### config.mk
export PLATFORM = asap7
export DESIGN_NAME = quad_speed_counter
export DESIGN_NICKNAME = d
export VERILOG_FILES = /design/src/rtl/quad_pkg.sv /design/src/rtl/quad_input_filter.sv /design/src/rtl/quad_speed_counter.sv
export SDC_FILE = /design/constraint.sdc
export NUM_CORES = 1
export LEC_CHECK = 0
export ABC_CLOCK_PERIOD_IN_PS = 723
export BUFFER_PORTS_ARGS = -buffer_cell BUFx2_ASAP7_75t_R
export CELL_PAD_IN_SITES_DETAIL_PLACEMENT = 1
export CELL_PAD_IN_SITES_GLOBAL_PLACEMENT = 1
export CORE_MARGIN = 1
export CORE_UTILIZATION = 50
export CORNER = TC
export DETAILED_ROUTE_END_ITERATION = 8
export GPL_TIMING_DRIVEN = 0
export PLACE_DENSITY_LB_ADDON = 0.1
export SLEW_MARGIN = 15
export SYNTH_ARGS = -nofsm -noshare
export SYNTH_HDL_FRONTEND = slang
export SYNTH_SLANG_ARGS = --single-unit
### constraint.sdc
# times in ps, capacitances in fF
create_clock -name theClock -period 723 [get_ports theClock]
set_input_delay 72.3 -clock theClock [delete_from_list [all_inputs] [get_ports theClock]]
set_output_delay 72.3 -clock theClock [all_outputs]
set_load 5 [all_outputs]
### src/rtl/quad_pkg.sv
// rtl/quad_pkg.sv - step encoding, speed limits and x4 decode helpers for quad_speed_counter
package quad_pkg;

  typedef enum logic [1:0] {
    STEP_NONE,
    STEP_FWD,
    STEP_REV,
    STEP_ILLEGAL
  } quad_step_t;

  localparam logic signed [15:0] SPEED_MAX = 16'sh7FFF;
  localparam logic signed [15:0] SPEED_MIN = 16'sh8000;

  // Cycles of decode suppression after reset: two sync stages plus the first decode compare.
  localparam int SYNC_PRIME_CYCLES = 3;

  // Classify one prev->cur transition of the Gray-coded {A,B} pair.
  function automatic quad_step_t quad_decode(input logic [1:0] prev, input logic [1:0] cur);
    quad_step_t step;
    case ({prev, cur})
      4'b00_01, 4'b01_11, 4'b11_10, 4'b10_00: step = STEP_FWD;
      4'b01_00, 4'b11_01, 4'b10_11, 4'b00_10: step = STEP_REV;
      4'b00_11, 4'b11_00, 4'b01_10, 4'b10_01: step = STEP_ILLEGAL;
      default:                                step = STEP_NONE;
    endcase
    return step;
  endfunction

  // Add a -1/0/+1 step to a 16-bit signed count, clamping instead of wrapping.
  function automatic logic signed [15:0] sat_add(input logic signed [15:0] a,
                                                 input logic signed [1:0]  d);
    logic [16:0] sum;
    sum = {a[15], a} + {{15{d[1]}}, d};
    if (sum[16] != sum[15]) begin
      return sum[16] ? SPEED_MIN : SPEED_MAX;
    end
    return sum[15:0];
  endfunction

endpackage

### src/rtl/quad_input_filter.sv
// rtl/quad_input_filter.sv - per-channel 2-flop synchronizer with glitch filter (built when QUAD_FILTER_EN gives FILT_LEN > 0)
module quad_input_filter #(
  parameter int FILT_LEN = 0
) (
  input  logic theClock,
  input  logic theReset,
  input  logic pin,
  output logic level
);

  logic sync1;
  logic sync2;

  // Bring the asynchronous encoder pin into the theClock domain.
  always_ff @(posedge theClock or posedge theReset) begin
    if (theReset) begin
      sync1 <= 1'b0;
      sync2 <= 1'b0;
    end else begin
      sync1 <= pin;
      sync2 <= sync1;
    end
  end

  generate
    if (FILT_LEN > 0) begin : g_filt
      localparam int CNT_W = (FILT_LEN > 1) ? $clog2(FILT_LEN) : 1;

      logic [CNT_W-1:0] stable_cnt;
      logic             filt;

      // Adopt the synced value only once it has differed from the output for FILT_LEN cycles in a row.
      always_ff @(posedge theClock or posedge theReset) begin
        if (theReset) begin
          stable_cnt <= '0;
          filt       <= 1'b0;
        end else if (sync2 == filt) begin
          stable_cnt <= '0;
        end else if (stable_cnt == CNT_W'(FILT_LEN - 1)) begin
          stable_cnt <= '0;
          filt       <= sync2;
        end else begin
          stable_cnt <= stable_cnt + CNT_W'(1);
        end
      end

      assign level = filt;
    end else begin : g_bypass
      assign level = sync2;
    end
  endgenerate

endmodule

### src/rtl/quad_speed_counter.sv
// rtl/quad_speed_counter.sv - x4 quadrature decoder with windowed signed speed word; QUAD_FILTER_EN adds input glitch filtering
module quad_speed_counter
  import quad_pkg::*;
#(
  parameter int WINDOW_CYCLES = 500000,
  parameter int FILT_LEN      = 4
) (
  input  logic        theClock,
  input  logic        theReset,
  input  logic        enc_a,
  input  logic        enc_b,
  input  logic        enable,
  output logic [15:0] speed,
  output logic        speed_valid,
  output logic [7:0]  illegal_cnt
);

`ifdef QUAD_FILTER_EN
  localparam int FILTER_ON = 1;
`else
  localparam int FILTER_ON = 0;
`endif

  // Filter depth actually built; zero makes the channel stage a plain synchronizer.
  localparam int FILT_STAGES  = FILT_LEN * FILTER_ON;
  localparam int PRIME_CYCLES = SYNC_PRIME_CYCLES + FILT_STAGES;
  localparam int PRIME_W      = $clog2(PRIME_CYCLES + 1);
  localparam int WIN_W        = $clog2(WINDOW_CYCLES);
  localparam logic [WIN_W-1:0] WIN_LAST = WIN_W'(WINDOW_CYCLES - 1);

  logic               a_lvl;
  logic               b_lvl;
  logic [1:0]         cur;
  logic [1:0]         prev;
  logic [PRIME_W-1:0] prime_cnt;
  logic               primed;
  quad_step_t         step_kind;
  logic signed [1:0]  step_val;
  logic signed [15:0] acc;
  logic signed [15:0] acc_next;
  logic [WIN_W-1:0]   win_cnt;

  quad_input_filter #(.FILT_LEN(FILT_STAGES)) u_filt_a (
    .theClock (theClock),
    .theReset (theReset),
    .pin      (enc_a),
    .level    (a_lvl)
  );

  quad_input_filter #(.FILT_LEN(FILT_STAGES)) u_filt_b (
    .theClock (theClock),
    .theReset (theReset),
    .pin      (enc_b),
    .level    (b_lvl)
  );

  assign cur    = {a_lvl, b_lvl};
  assign primed = (prime_cnt == PRIME_W'(PRIME_CYCLES));

  // Decode this cycle's step; forced to none until the input pipeline has filled after reset.
  always_comb begin
    step_kind = STEP_NONE;
    if (primed) begin
      step_kind = quad_decode(prev, cur);
    end
    case (step_kind)
      STEP_FWD: step_val = 2'sb01;
      STEP_REV: step_val = 2'sb11;
      default:  step_val = 2'sb00;
    endcase
    acc_next = sat_add(acc, step_val);
  end

  // Track the previous position, count out the priming cycles and tally illegal jumps regardless of enable.
  always_ff @(posedge theClock or posedge theReset) begin
    if (theReset) begin
      prev        <= 2'b00;
      prime_cnt   <= '0;
      illegal_cnt <= 8'd0;
    end else begin
      prev <= cur;
      if (!primed) begin
        prime_cnt <= prime_cnt + PRIME_W'(1);
      end
      if (step_kind == STEP_ILLEGAL && illegal_cnt != 8'hFF) begin
        illegal_cnt <= illegal_cnt + 8'd1;
      end
    end
  end

  // Accumulate steps over each window and publish the total (including the terminal-cycle step) at its end.
  always_ff @(posedge theClock or posedge theReset) begin
    if (theReset) begin
      win_cnt     <= '0;
      acc         <= '0;
      speed       <= '0;
      speed_valid <= 1'b0;
    end else if (!enable) begin
      win_cnt     <= '0;
      acc         <= '0;
      speed_valid <= 1'b0;
    end else if (win_cnt == WIN_LAST) begin
      win_cnt     <= '0;
      acc         <= '0;
      speed       <= acc_next;
      speed_valid <= 1'b1;
    end else begin
      win_cnt     <= win_cnt + WIN_W'(1);
      acc         <= acc_next;
      speed_valid <= 1'b0;
    end
  end

endmodule
### asap7_excerpts/config.mk
# Excerpt of asap7/config.mk
# The design's config.mk overrides what is set with ?=.
export DONT_USE_CELLS          = *x1p*_ASAP7* *xp*_ASAP7*
export DONT_USE_CELLS          += SDF* ICG*
export MIN_ROUTING_LAYER       ?= M2
export MIN_CLK_ROUTING_LAYER   ?= M4
export MAX_ROUTING_LAYER       ?= M7
### asap7_excerpts/tech.lef
# Excerpt of asap7/lef/asap7_tech_1x_201209.lef
LAYER M1
  TYPE ROUTING ;
  DIRECTION VERTICAL ;
  PITCH 0.036 ;
  WIDTH 0.018 ;
END M1
LAYER M2
  TYPE ROUTING ;
  DIRECTION HORIZONTAL ;
  WIDTH 0.018 ;
  PITCH 0.045 0.036 ;
END M2
LAYER M3
  TYPE ROUTING ;
  DIRECTION VERTICAL ;
  PITCH 0.036 ;
  WIDTH 0.018 ;
END M3
LAYER M4
  TYPE ROUTING ;
  DIRECTION HORIZONTAL ;
  PITCH 0.048 ;
  WIDTH 0.024 ;
END M4
LAYER M5
  TYPE ROUTING ;
  DIRECTION VERTICAL ;
  PITCH 0.048 ;
  WIDTH 0.024 ;
END M5
LAYER M6
  TYPE ROUTING ;
  DIRECTION HORIZONTAL ;
  PITCH 0.064 ;
  WIDTH 0.032 ;
END M6
LAYER M7
  TYPE ROUTING ;
  DIRECTION VERTICAL ;
  PITCH 0.064 ;
  WIDTH 0.032 ;
  TYPE ROUTING ;
  DIRECTION VERTICAL ;
END M7
# Excerpt of asap7/lef/asap7sc7p5t_28_R_1x_220121a.lef
SITE asap7sc7p5t
  CLASS CORE ;
  SIZE 0.054 BY 0.270 ;
END asap7sc7p5t
### asap7_excerpts/setRC.tcl
# Excerpt of asap7/setRC.tcl
# kohm/um and fF/um, for estimates until the routed wires are extracted.
set_layer_rc -layer M2 -resistance 4.62311E-02 -capacitance 1.84542E-01
set_layer_rc -layer M3 -resistance 3.63251E-02 -capacitance 1.53955E-01
set_layer_rc -layer M4 -resistance 2.03083E-02 -capacitance 1.89434E-01
set_layer_rc -layer M5 -resistance 1.93005E-02 -capacitance 1.71593E-01
set_layer_rc -layer M6 -resistance 1.18619E-02 -capacitance 1.76146E-01
set_layer_rc -layer M7 -resistance 1.25311E-02 -capacitance 1.47030E-01
set_wire_rc -signal -resistance 3.23151E-02 -capacitance 1.73323E-01
set_wire_rc -clock -resistance 5.13971E-02 -capacitance 1.44549E-01
### asap7_excerpts/cells.lib
/* Excerpt of the cell library that the flow read, with its values unchanged. Cells: for some kinds
   of gate, the type with the most instances after synthesis of the first run. Some cells of the
   worst setup path after synthesis of the first run are included. Some of that path's arcs have
   their delay table, with only the index points near the path's slews and loads. Where several
   tables fit an arc's edges, the slowest sets its delay; tables that set no delay on this path are
   left out. Further tables are examples, with their first few index points only. Units and nominal
   conditions, the same in each file, are given once. Other cells, attributes and tables are
   omitted. */
/* asap7/lib/NLDM/asap7sc7p5t_AO_RVT_TT_nldm_211120.lib.gz */
library (asap7sc7p5t_AO_RVT_TT_nldm_211120) {
  delay_model : table_lookup;
  capacitive_load_unit (1,ff);
  leakage_power_unit : "1pW";
  time_unit : "1ps";
  voltage_unit : "1V";
  nom_temperature : 25;
  nom_voltage : 0.7;
  operating_conditions (PVT_0P7V_25C) {
    process : 1;
    temperature : 25;
    voltage : 0.7;
  }
  lu_table_template (delay_template_7x7_x1) {
    variable_1 : input_net_transition;
    variable_2 : total_output_net_capacitance;
  }
  cell (AO21x1_ASAP7_75t_R) {
    area : 0.08748;
    pin (Y) {
      direction : output;
      function : "(A1 * A2) + (B)";
      max_capacitance : 46.08;
      timing () {
        related_pin : "B";
        timing_sense : positive_unate;
        timing_type : combinational;
        when : "(!A1 * A2)";
        cell_rise (delay_template_7x7_x1) {
          index_1 ("5, 10, 20");
          index_2 ("0.72, 1.44");
          values ( \
            "13.7514, 16.8361", \
            "15.5146, 18.6053", \
            "18.483, 21.5831" \
          );
        }
      }
    }
    pin (A1) {
      direction : input;
      capacitance : 0.556025;
      rise_capacitance : 0.556025;
      fall_capacitance : 0.547479;
    }
    pin (A2) {
      direction : input;
      capacitance : 0.57002;
      rise_capacitance : 0.57002;
      fall_capacitance : 0.56961;
    }
    pin (B) {
      direction : input;
      capacitance : 0.570737;
      rise_capacitance : 0.56451;
      fall_capacitance : 0.570737;
    }
  }
}
/* asap7/lib/NLDM/asap7sc7p5t_INVBUF_RVT_TT_nldm_220122.lib.gz */
library (asap7sc7p5t_INVBUF_RVT_TT_nldm_211120) {
  cell (INVx1_ASAP7_75t_R) {
    area : 0.04374;
    leakage_power () {
      value : 51.1588;
    }
    pin (Y) {
      direction : output;
      function : "!A";
      max_capacitance : 46.08;
    }
    pin (A) {
      direction : input;
      capacitance : 0.619928;
      rise_capacitance : 0.619928;
      fall_capacitance : 0.619647;
    }
  }
}
/* asap7/lib/NLDM/asap7sc7p5t_SEQ_RVT_TT_nldm_220123.lib */
library (asap7sc7p5t_SEQ_RVT_TT_nldm_220123) {
  lu_table_template (delay_template_7x7) {
    variable_1 : input_net_transition;
    variable_2 : total_output_net_capacitance;
  }
  power_lut_template (passive_power_template_7x1) {
    variable_1 : input_transition_time;
  }
  cell (DFFASRHQNx1_ASAP7_75t_R) {
    area : 0.37908;
    leakage_power () {
      value : 288.555;
    }
    pin (QN) {
      direction : output;
      function : "IQN";
      max_capacitance : 46.08;
      timing () {
        related_pin : "CLK";
        timing_sense : non_unate;
        timing_type : rising_edge;
        cell_fall (delay_template_7x7) {
          index_1 ("5, 10");
          index_2 ("1.44, 2.88, 5.76, 11.52");
          values ( \
            "58.133, 67.2161, 80.6453, 102.26", \
            "59.8579, 68.9454, 82.3745, 103.994" \
          );
        }
      }
    }
    pin (CLK) {
      direction : input;
      capacitance : 0.462899;
      rise_capacitance : 0.462899;
      fall_capacitance : 0.461096;
      internal_power () {
        when : "(!D * !RESETN * !SETN * !QN)";
        rise_power (passive_power_template_7x1) {
          index_1 ("5, 10");
          values ( \
            "0.267014, 0.264108" \
          );
        }
      }
    }
    pin (D) {
      direction : input;
      capacitance : 0.561679;
      rise_capacitance : 0.561679;
      fall_capacitance : 0.558755;
    }
    pin (RESETN) {
      direction : input;
      capacitance : 0.73979;
      rise_capacitance : 0.73979;
      fall_capacitance : 0.737324;
    }
    pin (SETN) {
      direction : input;
      capacitance : 1.07945;
      rise_capacitance : 1.07724;
      fall_capacitance : 1.07945;
    }
    ff (IQN,IQNN) {
      clear : "!SETN";
      clocked_on : "CLK";
      next_state : "!D";
      preset : "!RESETN";
    }
  }
}
/* asap7/lib/NLDM/asap7sc7p5t_SIMPLE_RVT_TT_nldm_211120.lib.gz */
library (asap7sc7p5t_SIMPLE_RVT_TT_nldm_211120) {
  lu_table_template (delay_template_7x7_x1) {
    variable_1 : input_net_transition;
    variable_2 : total_output_net_capacitance;
  }
  cell (AND2x2_ASAP7_75t_R) {
    area : 0.08748;
    pin (Y) {
      direction : output;
      function : "(A * B)";
      max_capacitance : 92.16;
      timing () {
        related_pin : "A";
        timing_sense : positive_unate;
        timing_type : combinational;
        cell_fall (delay_template_7x7_x1) {
          index_1 ("10, 20, 40");
          index_2 ("1.44, 2.88");
          values ( \
            "21.725, 24.9537", \
            "25.4196, 28.5315", \
            "32.0602, 35.2617" \
          );
        }
      }
    }
    pin (A) {
      direction : input;
      capacitance : 0.483326;
      rise_capacitance : 0.483326;
      fall_capacitance : 0.470103;
    }
    pin (B) {
      direction : input;
      capacitance : 0.526322;
      rise_capacitance : 0.526025;
      fall_capacitance : 0.526322;
    }
  }
  cell (NOR2x1_ASAP7_75t_R) {
    area : 0.08748;
    pin (Y) {
      direction : output;
      function : "(!A * !B)";
      max_capacitance : 46.08;
      timing () {
        related_pin : "B";
        timing_sense : negative_unate;
        timing_type : combinational;
        cell_rise (delay_template_7x7_x1) {
          index_1 ("80, 160");
          index_2 ("1.44, 2.88");
          values ( \
            "26.358, 36.3008", \
            "33.8815, 47.4124" \
          );
        }
      }
    }
    pin (A) {
      direction : input;
      capacitance : 1.00136;
      rise_capacitance : 0.963743;
      fall_capacitance : 1.00136;
    }
    pin (B) {
      direction : input;
      capacitance : 1.01718;
      rise_capacitance : 1.01718;
      fall_capacitance : 1.01471;
    }
  }
  cell (XNOR2x2_ASAP7_75t_R) {
    area : 0.16038;
    leakage_power () {
      value : 236.537;
    }
    pin (Y) {
      direction : output;
      function : "(A * B) + (!A * !B)";
      max_capacitance : 92.16;
    }
    pin (A) {
      direction : input;
      capacitance : 0.972655;
      rise_capacitance : 0.968393;
      fall_capacitance : 0.972655;
    }
    pin (B) {
      direction : input;
      capacitance : 0.940348;
      rise_capacitance : 0.940348;
      fall_capacitance : 0.83577;
    }
  }
  cell (XOR2x2_ASAP7_75t_R) {
    area : 0.16038;
    pin (Y) {
      direction : output;
      function : "(A * !B) + (!A * B)";
      max_capacitance : 92.16;
      timing () {
        related_pin : "A";
        timing_sense : negative_unate;
        timing_type : combinational;
        when : "B";
        cell_rise (delay_template_7x7_x1) {
          index_1 ("40, 80, 160");
          index_2 ("1.44, 2.88");
          values ( \
            "42.2355, 46.0374", \
            "49.7168, 53.4988", \
            "60.4818, 64.2792" \
          );
        }
      }
    }
    pin (A) {
      direction : input;
      capacitance : 0.920837;
      rise_capacitance : 0.839147;
      fall_capacitance : 0.920837;
    }
    pin (B) {
      direction : input;
      capacitance : 0.972031;
      rise_capacitance : 0.972031;
      fall_capacitance : 0.964337;
    }
  }
}
# Word level (Yosys, flattened, before mapping)

Memories as Yosys holds them, arrays and structs flattened.
Index checks and enable logic that the tools add are counted.

Bits in writable memories: 0
Memories kept: 1
Memory bits (read-only): 32
Input bits: 5
Output and inout bits: 25
Latch bits: 0
Register bits: 68

Eq/ne operators: 7
Div/mod/pow operators: 0
Reduce and logical (&&, ||, !) cells: 2
Bitwise gates (word level): 0
Multiply operators: 0
Magnitude comparators: 0
Shift operators: 0
Muxes and demuxes: 12
Add/sub/neg operators: 4

Memory list:

| memory           | depth | width | read ports | clocked after Yosys merged registers in | wr ports | RTL line       | RTL |
|---|---|---|---|---|---|---|---|
| (name not given) | 16    | 2     | 1          | 0                                       | 0        | quad_pkg.sv:20 | `case ({prev, cur})` |

Operators with widths:

| operator                | count |
|---|---|
| $mux W16                | 5 |
| $mux W19                | 2 |
| $add A19 B1 Y19 const B | 1 |
| $eq A19 B19 Y1 const B  | 1 |
| $add A16 B2 Y17         | 1 |
| $add A8 B1 Y8 const B   | 1 |
| $ne A8 B8 Y1 const B    | 1 |
| $eq A2 B2 Y1 const B    | 3 |
| $pmux W2 S2             | 1 |
| $mux W1                 | 3 |
| $add A2 B1 Y2 const B   | 1 |
| $eq A2 B1 Y1 const B    | 1 |
| $mux W2                 | 1 |
| $reduce_and A2 Y1       | 1 |
| $logic_and A1 B1 Y1     | 1 |
| $ne A1 B1 Y1            | 1 |

# Logic depth before layout (Yosys ltp)

Gate-level depths: netlist of the first run.

Depth in word-level cells: 10
Gate-level depth with buffers: 18
Depth with buffers taken out: 14

# By module

Synthesis of the first run repeated with hierarchy kept, for this count alone.

Cells, all modules: 389
Area total of the unflattened synthesis: 56.993 um^2

Modules (own cells, without submodules):

| module             | area each (um^2) | times used | cells each |
|---|---|---|---|
| quad_speed_counter | 54.952           | 1          | 377 |
| quad_input_filter  | 1.021            | 2          | 6 |

# Worst setup path after synthesis of the first run

No wires, ideal clock.

Path type: reg2reg
Start: register u_filt_a.sync2, in the netlist u_filt_a.level
End: register speed[11]
Data required time: 703.4 ps
Cell stages (with the launch flop): 17
Path buffers: 3
Data arrival time: 584.4 ps
Slack: 119.0 ps
Period minus slack after synthesis: 604.0 ps
Cells stage by stage: DFFASRHQNx1 -> XOR2x2 -> AND4x1 -> BUFx2 -> INVx1 -> BUFx3 -> AO21x1 -> AND2x2 -> OR5x1 -> AOI22x1 -> FAx1 -> NOR2x1 -> BUFx2 -> NOR2x1 -> OAI21x1 -> AND3x1 -> AO21x1

Word-level cells in the longest chain between the ends: 8
Elaborated cells between the ends (all ways): 11
Classes of those cells: add/sub (1); eq/ne (3); mux (6); memory (1)

Ends and longest elaborated chain:

| what                                                | RTL line                       | RTL |
|---|---|---|
| start: declaration                                  | quad_input_filter.sv:12        | `logic sync2;` |
| start signal: assignment                            | quad_input_filter.sv:21        | `sync2 <= sync1;` |
| $mem_v2 Z16 W2 (*)                                  | --                             |  |
| $mux W2 (*)                                         | quad_speed_counter.sv:63       | `if (primed) begin` |
| $eq A2 B2 Y1 / $eq A2 B1 Y1 (equally long branches) | quad_speed_counter.sv:66       | `case (step_kind)` |
| $pmux W2 S2 (*)                                     | quad_speed_counter.sv:66       |  |
| $add A16 B2 Y17 (*)                                 | quad_pkg.sv:33                 | `sum = {a[15], a} + {{15{d[1]}}, d};` |
| $mux W16 / $ne A1 B1 Y1 (equally long branches)     | quad_pkg.sv:35, quad_pkg.sv:34 |  |
| $mux W16 / $mux W1 (equally long branches)          | quad_pkg.sv:34                 | `if (sum[16] != sum[15]) begin` |
| $mux W16 (*)                                        | quad_pkg.sv:37                 | `return sum[15:0];` |
| end signal: assignment                              | quad_speed_counter.sv:105      | `speed <= acc_next;` |
| end: declaration                                    | quad_speed_counter.sv:13       | `output logic [15:0] speed,` |

Mark *: on every way between the ends. The rest lies on a longest branch, timed or not. The select of a mux whose other input is x is not followed.
A chain may end at the register's enable or synchronous reset.

# Final worst setup path of the first run

Same ends and word-level chain as after synthesis.

# Cells and area after synthesis of the first run, for the excerpt's cell types

Instances and area:

| cell type        | count | area (um^2) |
|---|---|---|
| DFFASRHQNx1      | 68    | 25.777 |
| INVx1            | 46    | 2.012 |
| XNOR2x2          | 27    | 4.330 |
| AND2x2           | 21    | 1.837 |
| AO21x1           | 21    | 1.837 |
| NOR2x1           | 16    | 1.400 |
| XOR2x2           | 9     | 1.443 |
| other types (26) | 196   | 19.581 |
| total            | 404   | 58.218 |

# Worst setup path after synthesis of the first run, arc by arc

No wires, ideal clock.

Path type: reg2reg
Clock arrival at the launching flip-flop: 0.0 ps

Arc by arc:

| cell type   | arc       | edge in and out | input slew (ps) | output load (fF) | cell delay (ps) | output arrival (ps) |
|---|---|---|---|---|---|---|
| DFFASRHQNx1 | CLK -> QN | rise -> fall    | 0.0             | 3.49             | 68.3            | 68.3 |
| XOR2x2      | A -> Y    | fall -> rise    | 42.0            | 1.10             | 41.7            | 110.0 |
| AND4x1      | D -> Y    | rise -> rise    | 11.8            | 0.53             | 29.7            | 139.7 |
| BUFx2       | A -> Y    | rise -> rise    | 13.1            | 5.06             | 27.9            | 167.6 |
| INVx1       | A -> Y    | rise -> fall    | 26.0            | 1.74             | 15.8            | 183.5 |
| BUFx3       | A -> Y    | fall -> fall    | 17.7            | 5.39             | 26.6            | 210.1 |
| AO21x1      | B -> Y    | fall -> fall    | 16.7            | 1.91             | 28.5            | 238.6 |
| AND2x2      | A -> Y    | fall -> fall    | 17.6            | 0.47             | 22.4            | 261.1 |
| OR5x1       | D -> Y    | fall -> fall    | 6.9             | 0.98             | 46.7            | 307.8 |
| AOI22x1     | B1 -> Y   | fall -> rise    | 18.1            | 1.49             | 19.2            | 327.0 |
| FAx1        | CI -> SN  | rise -> fall    | 29.8            | 4.80             | 121.1           | 448.1 |
| NOR2x1      | B -> Y    | fall -> rise    | 97.1            | 1.68             | 29.8            | 477.9 |
| BUFx2       | A -> Y    | rise -> rise    | 37.8            | 5.83             | 36.7            | 514.5 |
| NOR2x1      | A -> Y    | rise -> fall    | 29.7            | 1.25             | 18.2            | 532.8 |
| OAI21x1     | B -> Y    | fall -> rise    | 18.6            | 1.18             | 11.1            | 543.8 |
| AND3x1      | A -> Y    | rise -> rise    | 19.9            | 0.56             | 25.2            | 569.0 |
| AO21x1      | B -> Y    | rise -> rise    | 11.7            | 0.56             | 15.3            | 584.4 |

Data arrival time: 584.4 ps
Data required time: 703.4 ps
Slack: 119.0 ps

==> metrics.cfg, run 1 <==
[outcome]
status=finished, final reports clean

[placed_design]
gp_routability_congestion=0.602
portBuffers=29
place_hpwl_um=843

[finish]
drive_gt1_share_pct=32.0
multi_input_area_um2=28.6
areaGrowthSynthToFinish_pct=16.0
diodes=0
ff_latch_area_um2=25.8
mostFrequentLayoutCells=DFFASRHQNx1, TIEHIx1, BUFx2, INVx1, XNOR2x2
utilization_pct=59.7
fillers=814
nNetsFinal=519

[detailed_routing]
vias=4040
viasPerCell=6.81
wl_per_cell_um=1.92
first_pass_iters=4
drt_iter0_drc=90
ant_nets=0
drc=0
finalWirelength_um=1140

[critical_path]
cpMaxStageDelayCell=FAx1
crit_type=reg -> reg
cp_data_arrival_time_ps=734
crit_buf_inv=3
critical_path.top_delay_family=simple AND/OR/NAND/NOR gates
cp_cell_sequence=XOR2x2 -> AND4x1 -> BUFx2 -> INVx1 -> BUFx3 -> AO21x1 -> AND2x2 -> OR5x1 -> AOI22x1 -> FAx1 -> NAND2x1 -> AND3x1 -> AND3x1 -> AO21x1
max_stage_delay_ps=150
crit_fanout=10
required_ps=769
setup.worst_path.start_class=register
end_kind=register

[timing]
fmax_mhz=1450
setup_viol_count_final=0
setup_tns_ps=0
slew_violations=0
slew_headroom_pct=39.4
skew_ps=4.02
tightestPinTransition_ps=194
rsz0062_at_grt=no
hold_violations=0
post-route-period-util_pct=95.1
final.min_clock_period_ps=688

[power]
irDropWorstVdd_uv=2290
power_density_mw_per_mm2=5330
p_leak_nw=47.1

[clock_network]
cts-resized-gates=0
path_clk_slew_ps=21
cts_buffers=9
postCtsSetupRepairBufs=0
clk_latency_ps=62
cts_tree=built
hold_buffers=0
cts_sinks=68
htree_levels=3
cts_root_buf=BUFx4
ctsLongestPathBuffers=2

[yosys]
synth_top_flop_cell=DFFASRHQNx1
syn-cell-area_um2=58.2
async_flop_share_pct=100
yosys_warnings=1
synth_area_per_cell_um2=0.144
synth_cell_type_count=33
ys_seq_area_share_pct=44.3
synth-seq-cells=68
synth_cells=404

[floorplanning]
die_w_um=12.8
rows=39
io_pins=30
core_area_um2=113
initial_core_util_pct=51.4
die_y_um=12.8
fp.dieArea_um2=164

[grt]
grt_pass1_vias=3808
use_m2_pct=20.2
grt_util_all_layers_pct=8.83
grt_max_degree=40
use_m3_pct=18.2
m4_usage_pct=2.38
grt-ovfl-total=0
grt_busiest_layer=M2
grt_pass1_wl_um=1860

[job]
drv_cap=0

[hold_path]
hold_path.class=in -> reg

Yosys cell counts (8+ instances only):
| library cell | n | area [um^2] |
|---|---|---|
| AND2x2 | 21 | 1.84 |
| AND3x1 | 26 | 2.27 |
| AND4x1 | 13 | 1.33 |
| AO21x1 | 21 | 1.84 |
| BUFx2 | 23 | 1.68 |
| DFFASRHQNx1 | 68 | 25.8 |
| INVx1 | 46 | 2.01 |
| NAND2x1 | 19 | 1.66 |
| NOR2x1 | 16 | 1.40 |
| OA21x2 | 16 | 1.63 |
| OR2x2 | 16 | 1.40 |
| OR3x1 | 20 | 1.75 |
| OR4x1 | 15 | 1.53 |
| OR5x1 | 8 | 0.933 |
| XNOR2x2 | 27 | 4.33 |
| XOR2x2 | 9 | 1.44 |
worst reg2reg max path: stages, from the launching register on:
cell and delay, ps:
DFFASRHQNx1 77, XOR2x2 43, AND4x1 30, BUFx2 30, INVx1 20, BUFx3 30, AO21x1 33, AND2x2 26
OR5x1 47, AOI22x1 21, FAx1 151, NAND2x1 76, AND3x1 45, AND3x1 28, AO21x1 16
stage by stage:
| step | total power [mW] | hold slack, ps | instances | setup WS [ps] | area [um^2] |
|---|---|---|---|---|---|
| finish | 0.360 | 9.26 | 593 | 35.3 | 67.5 |
| global route | 0.373 | 3.30 | 593 | 4.14 | 67.5 |
| CTS | 0.360 | 7.36 | 593 | 34.2 | 67.5 |
| detailed placement | 0.287 | 47.4 | 579 | 44.4 | 66.0 |
| global placement | 0.284 | 46.9 | 578 | 45.7 | 65.5 |
| floorplan | 0.264 | 46.6 | 471 | 119 | 61.1 |
final timing paths:
kind                                           from                    endpoint  slack [ps]  depth (start not counted)
setup / recovery           u_filt_a.level$_DFF_PP0_       speed[11]$_DFFE_PP0P_          35                         14
max in group asynchronous                  theReset        speed[0]$_DFFE_PP0P_         611                          3
hold / removal                                enc_b    u_filt_b.sync1$_DFF_PP0_           9                          1
setup reg to reg           u_filt_a.level$_DFF_PP0_       speed[11]$_DFFE_PP0P_          35                         14
min in group asynchronous                  theReset  illegal_cnt[3]$_DFFE_PP0P_          26                          2
hold reg to reg            u_filt_b.sync1$_DFF_PP0_    u_filt_b.level$_DFF_PP0_          47                          1
final cells by class:
type	instances	area share, %
plain buffers	24	2.61
clock buffers	13	2.14
clock inverters	1	0.130
inverters	46	3.02
multi-input cells	265	42.4
flip-flops and latches	68	38.2
well taps	78	3.37
tie cells	68	4.40
repair buffers	30	3.78
routing by layer:
metal / vias up / part of all wire (%) / wire length, um
M7: - / 0 / 0
M6: 0 / 0 / 0
M5: 0 / 1.8 / 21
M4: 24 / 6.8 / 78
M3: 194 / 52 / 595
M2: 2308 / 39 / 445
M1: 1514 / - / -
flip-flops by register name, indices dropped and copies added, names as in the netlist:
register and cells:
u_filt_b.level 1, speed_valid 1, prime_cnt 2, illegal_cnt 8, acc 16, u_filt_a.level 1
speed 16, prev 2, u_filt_b.sync1 1, u_filt_a.sync1 1, win_cnt 19
where the power goes:
group	internal [mW]	switching (mW)	total [mW]
Combinational	0.0854	0.0895	0.175
Sequential	0.0976	0.0139	0.111
Clock	0.0360	0.0376	0.0737
kinds of logic (layout without fill, tap and decap cells):
kind of cell               count (synthesis)  in the layout  synth area share, %
and+or+nand+nor                          159            159                 25.2
buffers and inverters                     70            114                 6.49
DFF                                       68             68                 44.3
AOI/OAI and AO/OA                         65             65                 12.5
xor gates and xnor gates                  37             37                 10.2
adders and majority gates                  4              4                 1.15
other                                      1             68               0.0751
(Power assumes the default switching activity.)
==> run 2: changes to the inputs <==
--- a/config.mk
+++ b/config.mk
@@ -5,17 +5,17 @@
 export SDC_FILE = /design/constraint.sdc
 export NUM_CORES = 1
 export LEC_CHECK = 0
-export ABC_CLOCK_PERIOD_IN_PS = 723
+export ABC_CLOCK_PERIOD_IN_PS = 870
 export BUFFER_PORTS_ARGS = -buffer_cell BUFx2_ASAP7_75t_R
 export CELL_PAD_IN_SITES_DETAIL_PLACEMENT = 1
 export CELL_PAD_IN_SITES_GLOBAL_PLACEMENT = 1
+export CORE_ASPECT_RATIO = 0.6
 export CORE_MARGIN = 1
 export CORE_UTILIZATION = 50
 export CORNER = TC
 export DETAILED_ROUTE_END_ITERATION = 8
 export GPL_TIMING_DRIVEN = 0
 export PLACE_DENSITY_LB_ADDON = 0.1
-export SLEW_MARGIN = 15
 export SYNTH_ARGS = -nofsm -noshare
 export SYNTH_HDL_FRONTEND = slang
 export SYNTH_SLANG_ARGS = --single-unit
==> constraint.sdc (replaced) <==
# times in ps, capacitances in fF
create_clock -name theClock -period 870 [get_ports theClock]
set_input_delay 87 -clock theClock [delete_from_list [all_inputs] [get_ports theClock]]
set_output_delay 87 -clock theClock [all_outputs]
set_load 5 [all_outputs]
==> metrics.cfg, run 2 (same netlist as run 1, synthesis figures left out) <==
[outcome]
status=finished, final reports clean

[critical_path]
crit_buf_inv=4
crit_fanout=10
critical_path.top_delay_family=simple AND/OR/NAND/NOR gates
end_kind=register
rrSetupSlack_ps=172
timing.rr.start=u_filt_a.level$_DFF_PP0_
cp_cell_sequence=XOR2x2 -> AND4x1 -> BUFx2 -> INVx1 -> BUFx3 -> AO21x1 -> AND2x2 -> OR5x1 -> AOI22x1 -> FAx1 -> NOR2x1 -> BUFx2 -> NOR2x1 -> OAI21x1 -> AND3x1 -> AO21x1
reg2reg_to=speed[11]$_DFFE_PP0P_
required_ps=915
crit_type=reg -> reg
setup.worst_path.start_class=register
cpMaxStageDelayCell=FAx1
max_stage_delay_ps=132
cp_data_arrival_time_ps=743
reg2regPathDepth=16

[finish]
reg_top3=win_cnt: 19 flops, acc: 16 flops, speed: 16 flops
diodes=0
areaGrowthSynthToFinish_pct=15.6
utilization_pct=59.9
finalNonFillerCells=577
nNetsFinal=520
fin_area_um2=67.3
largest_reg_flops=19
fillers=815
drive_gt1_share_pct=32.3
top_register=win_cnt
mostFrequentLayoutCells=DFFASRHQNx1, TIEHIx1, BUFx2, INVx1, XNOR2x2

[timing]
setup_viol_count_final=0
tightestPinTransition_ps=160
slew_violations=0
fmax_mhz=1430
hold_violations=0
skew_ps=4.15
setup_tns_ps=0
rsz0062_at_grt=no
final.min_clock_period_ps=698
post-route-period-util_pct=80.3
setup_slack_ps=172
whs_ps=22.9
slew_headroom_pct=50.1

[clock_network]
ctsLongestPathBuffers=2
htree_levels=3
postCtsSetupRepairBufs=0
cts_buffers=9
cts_tree=built
hold_buffers=0
cts-resized-gates=0
cts_root_buf=BUFx4
path_clk_slew_ps=23
cts_sinks=68
clk_latency_ps=62

[grt]
grt-ovfl-total=0
grt_pass1_wl_um=1890
grt_pass1_vias=3715
grt_util_all_layers_pct=9.03
grt_max_degree=33

[hold_path]
hold_end=u_filt_b.sync1$_DFF_PP0_
hold_start=enc_b
hold_path.class=in -> reg
min_path_cells=1

[job]
drv_cap=0

[placed_design]
portBuffers=29
place_inst=562
gp_routability_congestion=0.584
placed_cell_area_um2=65.6
dp_slack_ps=182
place_hpwl_um=898

[detailed_routing]
viasPerCell=7.03
drt_iter0_drc=203
first_pass_iters=3
drc=0
ant_nets=0
vias=4054
finalWirelength_um=1180
wl_per_cell_um=2.05

[floorplanning]
initial_core_util_pct=51.8
die_w_um=15.9
io_pins=30
core_area_um2=112
rows=30
die_y_um=10.4
fp.dieArea_um2=165

[power]
power_density_mw_per_mm2=4530
p_total_uw=305
irDropWorstVdd_uv=1400
p_leak_nw=47.5

## run 2: changes by cell type in the layout (fill, tap and decap cells not counted), sizes merged
cell,change
INV,+2
## run 2: area by class of cell
| cell class | instances | area [um^2] | area share, % |
|---|---|---|---|
| Buffer | 24 | 1.76 | 2.62 |
| Clock buffer | 12 | 1.47 | 2.19 |
| Clock inverter | 3 | 0.233 | 0.347 |
| Inverter | 46 | 2.03 | 3.01 |
| Multi-Input combinational cell | 265 | 28.6 | 42.5 |
| Sequential cell | 68 | 25.8 | 38.3 |
| Tap cell | 60 | 1.75 | 2.60 |
| Tie cell | 68 | 2.97 | 4.42 |
| Timing Repair Buffer | 31 | 2.70 | 4.01 |
## run 2: power breakdown
part,leakage (nW),internal (mW),switching (mW)
sequential,10.6,0.0810,0.0121
clock,2.11,0.0325,0.0333
combinational,34.8,0.0710,0.0749
## run 2: worst max path at each step
stage,startpoint,end,slack (ps),depth (start not counted)
after global placement,u_filt_a.level$_DFF_PP0_,speed[11]$_DFFE_PP0P_,190,16
final,u_filt_a.level$_DFF_PP0_,speed[11]$_DFFE_PP0P_,172,16
after global routing,u_filt_a.level$_DFF_PP0_,speed[11]$_DFFE_PP0P_,148,16
after floorplan,u_filt_a.level$_DFF_PP0_,speed[11]$_DFFE_PP0P_,266,16
after detailed placement,u_filt_a.level$_DFF_PP0_,speed[11]$_DFFE_PP0P_,182,16
after CTS,u_filt_a.level$_DFF_PP0_,speed[11]$_DFFE_PP0P_,176,16
## run 2: routing by layer
layer | share of wire (%) | up-vias | global-route usage [%] | wire [um]
M1 | - | 1518 | - | -
M3 | 44 | 216 | 15.6 | 526
M2 | 45 | 2301 | 24.5 | 530
M4 | 9.5 | 19 | 3.08 | 112
M5 | 1.2 | 0 | 1.52 | 14
M6 | 0 | 0 | 0 | 0
M7 | 0 | - | 0 | 0
## run 2: worst reg2reg max path: stages, from the launching register on
cell and delay (ps):
DFFASRHQNx1 77, XOR2x2 43, AND4x1 31, BUFx2 33, INVx1 21, BUFx3 31
AO21x1 34, AND2x2 26, OR5x1 47, AOI22x1 24, FAx1 133, NOR2x1 52
BUFx2 48, NOR2x1 24, OAI21x1 13, AND3x1 27, AO21x1 16
==> run 3: changes to the inputs <==
--- a/config.mk
+++ b/config.mk
@@ -5,7 +5,7 @@
 export SDC_FILE = /design/constraint.sdc
 export NUM_CORES = 1
 export LEC_CHECK = 0
-export ABC_CLOCK_PERIOD_IN_PS = 870
+export ABC_CLOCK_PERIOD_IN_PS = 710
 export BUFFER_PORTS_ARGS = -buffer_cell BUFx2_ASAP7_75t_R
 export CELL_PAD_IN_SITES_DETAIL_PLACEMENT = 1
 export CELL_PAD_IN_SITES_GLOBAL_PLACEMENT = 1
==> constraint.sdc (replaced) <==
# times in ps, capacitances in fF
create_clock -name theClock -period 710 [get_ports theClock]
set_input_delay 71 -clock theClock [delete_from_list [all_inputs] [get_ports theClock]]
set_output_delay 71 -clock theClock [all_outputs]
set_load 5 [all_outputs]
==> metrics.cfg, run 3 (same netlist as run 1, synthesis figures left out) <==
[grt]
grt_pass1_wl_um=1890
grt_pass1_vias=3715
grt_max_degree=33
use_m3_pct=15.6
grt-ovfl-total=0
grt_util_all_layers_pct=9.03
use_m2_pct=24.5
grt_busiest_layer=M2
m4_usage_pct=3.08

[critical_path]
cp_cell_sequence=XOR2x2 -> AND4x1 -> BUFx2 -> INVx1 -> BUFx3 -> AO21x1 -> AND2x2 -> OR5x1 -> AOI22x1 -> FAx1 -> BUFx3 -> NOR2x1 -> BUFx2 -> NOR2x1 -> OAI21x1 -> AND3x1 -> AO21x1
cp_data_arrival_time_ps=686
setup.worst_path.start_class=register
cpMaxStageDelayCell=DFFASRHQNx1
required_ps=756
reg2reg_to=speed[11]$_DFFE_PP0P_
critical_path.top_delay_family=simple AND/OR/NAND/NOR gates
timing.rr.start=u_filt_a.level$_DFF_PP0_
reg2regPathDepth=17
end_kind=register
cp-startpoint=u_filt_a.level$_DFF_PP0_
worstSetupEndpoint=speed[11]$_DFFE_PP0P_
crit_buf_inv=5
crit_cells=17
crit_type=reg -> reg
rrSetupSlack_ps=71
crit_fanout=10
max_stage_delay_ps=77

[timing]
rsz0062_at_grt=no
hold_violations=0
post-route-period-util_pct=90.0
tightestPinTransition_ps=96.3
fmax_mhz=1560
final.min_clock_period_ps=639
setup_viol_count_final=0
skew_ps=4.58
setup_tns_ps=0
slew_violations=0
slew_headroom_pct=69.9

[finish]
diodes=0
mostFrequentLayoutCells=DFFASRHQNx1, TIEHIx1, BUFx2, INVx1, XNOR2x2
areaGrowthSynthToFinish_pct=15.9
drive_gt1_share_pct=32.6
reg_top3=win_cnt: 19 flops, acc: 16 flops, speed: 16 flops
top_register=win_cnt
largest_reg_flops=19
nNetsFinal=522
utilization_pct=60.0

[detailed_routing]
finalWirelength_um=1190
ant_nets=0
viasPerCell=7.02
drt_iter0_drc=180
drc=0
vias=4062
wl_per_cell_um=2.06
first_pass_iters=3

[floorplanning]
initial_core_util_pct=51.8
die_w_um=15.9
fp.dieArea_um2=165
rows=30
core_area_um2=112
die_y_um=10.4
io_pins=30

[clock_network]
cts_root_buf=BUFx4
ctsLongestPathBuffers=2
clk_latency_ps=63
cts_sinks=68
htree_levels=3
cts_tree=built
cts_buffers=9
hold_buffers=0
cts-resized-gates=0
path_clk_slew_ps=23
postCtsSetupRepairBufs=0

[power]
p_total_uw=376
irDropWorstVdd_uv=1720
p_leak_nw=47.7
power_density_mw_per_mm2=5570

[job]
drv_cap=0

[hold_path]
hold_path.class=in -> reg

[placed_design]
gp_routability_congestion=0.584
portBuffers=29
place_hpwl_um=898

[outcome]
status=finished, final reports clean

-- run 3: worst reg2reg max path, stage delays in order, from the launching register on --
cell and delay [ps]:
DFFASRHQNx1 77, XOR2x2 43, AND4x1 31, BUFx2 33
INVx1 21, BUFx3 31, AO21x1 34, AND2x2 26
OR5x1 47, AOI22x1 24, FAx1 71, BUFx3 36
NOR2x1 23, BUFx2 44, NOR2x1 25, OAI21x1 13
AND3x1 27, AO21x1 16
-- run 3: worst min-delay path by stage --
stage / slack, ps / from / endpoint / cells after the start
finish: 6 / enc_b / u_filt_b.sync1$_DFF_PP0_ / 1
global route: 2 / enc_a / u_filt_a.sync1$_DFF_PP0_ / 1
CTS: 5 / enc_a / u_filt_a.sync1$_DFF_PP0_ / 1
detailed placement: 49 / u_filt_a.sync1$_DFF_PP0_ / u_filt_a.level$_DFF_PP0_ / 1
global placement: 49 / u_filt_a.sync1$_DFF_PP0_ / u_filt_a.level$_DFF_PP0_ / 1
floorplan: 47 / u_filt_a.sync1$_DFF_PP0_ / u_filt_a.level$_DFF_PP0_ / 1
-- run 3: where the power goes --
part	total (mW)	switching, mW	internal (mW)	leakage, nW
sequential	0.114	0.0149	0.0993	10.6
clock	0.0809	0.0412	0.0398	2.11
combinational	0.181	0.0924	0.0885	35.0
-- run 3: layout make-up --
class	count	area, um^2
fillers	817	44.9
clock inverters	3	0.233
repair buffers	33	2.87
well taps	60	1.75
tie cells	68	2.97
inverters	46	2.03
plain buffers	24	1.76
flip-flops and latches	68	25.8
multi-input cells	265	28.6
clock buffers	12	1.47
-- run 3: routing by layer --
metal,vias up,wire length [um]
M7,-,0
M6,0,0
M5,0,15
M4,20,116
M3,220,531
M2,2300,527
M1,1522,-
-- run 3: per-stage QoR --
| step | instances | hold WS (ps) | worst slack, ps | instance area (um^2) |
|---|---|---|---|---|
| 5_1_grt | 579 | 2.46 | 52.0 | 67.5 |
| 4_1_cts | 577 | 4.99 | 16.5 | 67.3 |
| 3_5_place_dp | 562 | 48.5 | 21.9 | 65.6 |
| 6_report | 579 | 6.11 | 70.7 | 67.5 |
| 3_3_place_gp | 560 | 48.6 | 30.2 | 65.0 |
| 2_1_floorplan | 471 | 46.6 | 106 | 61.1 |
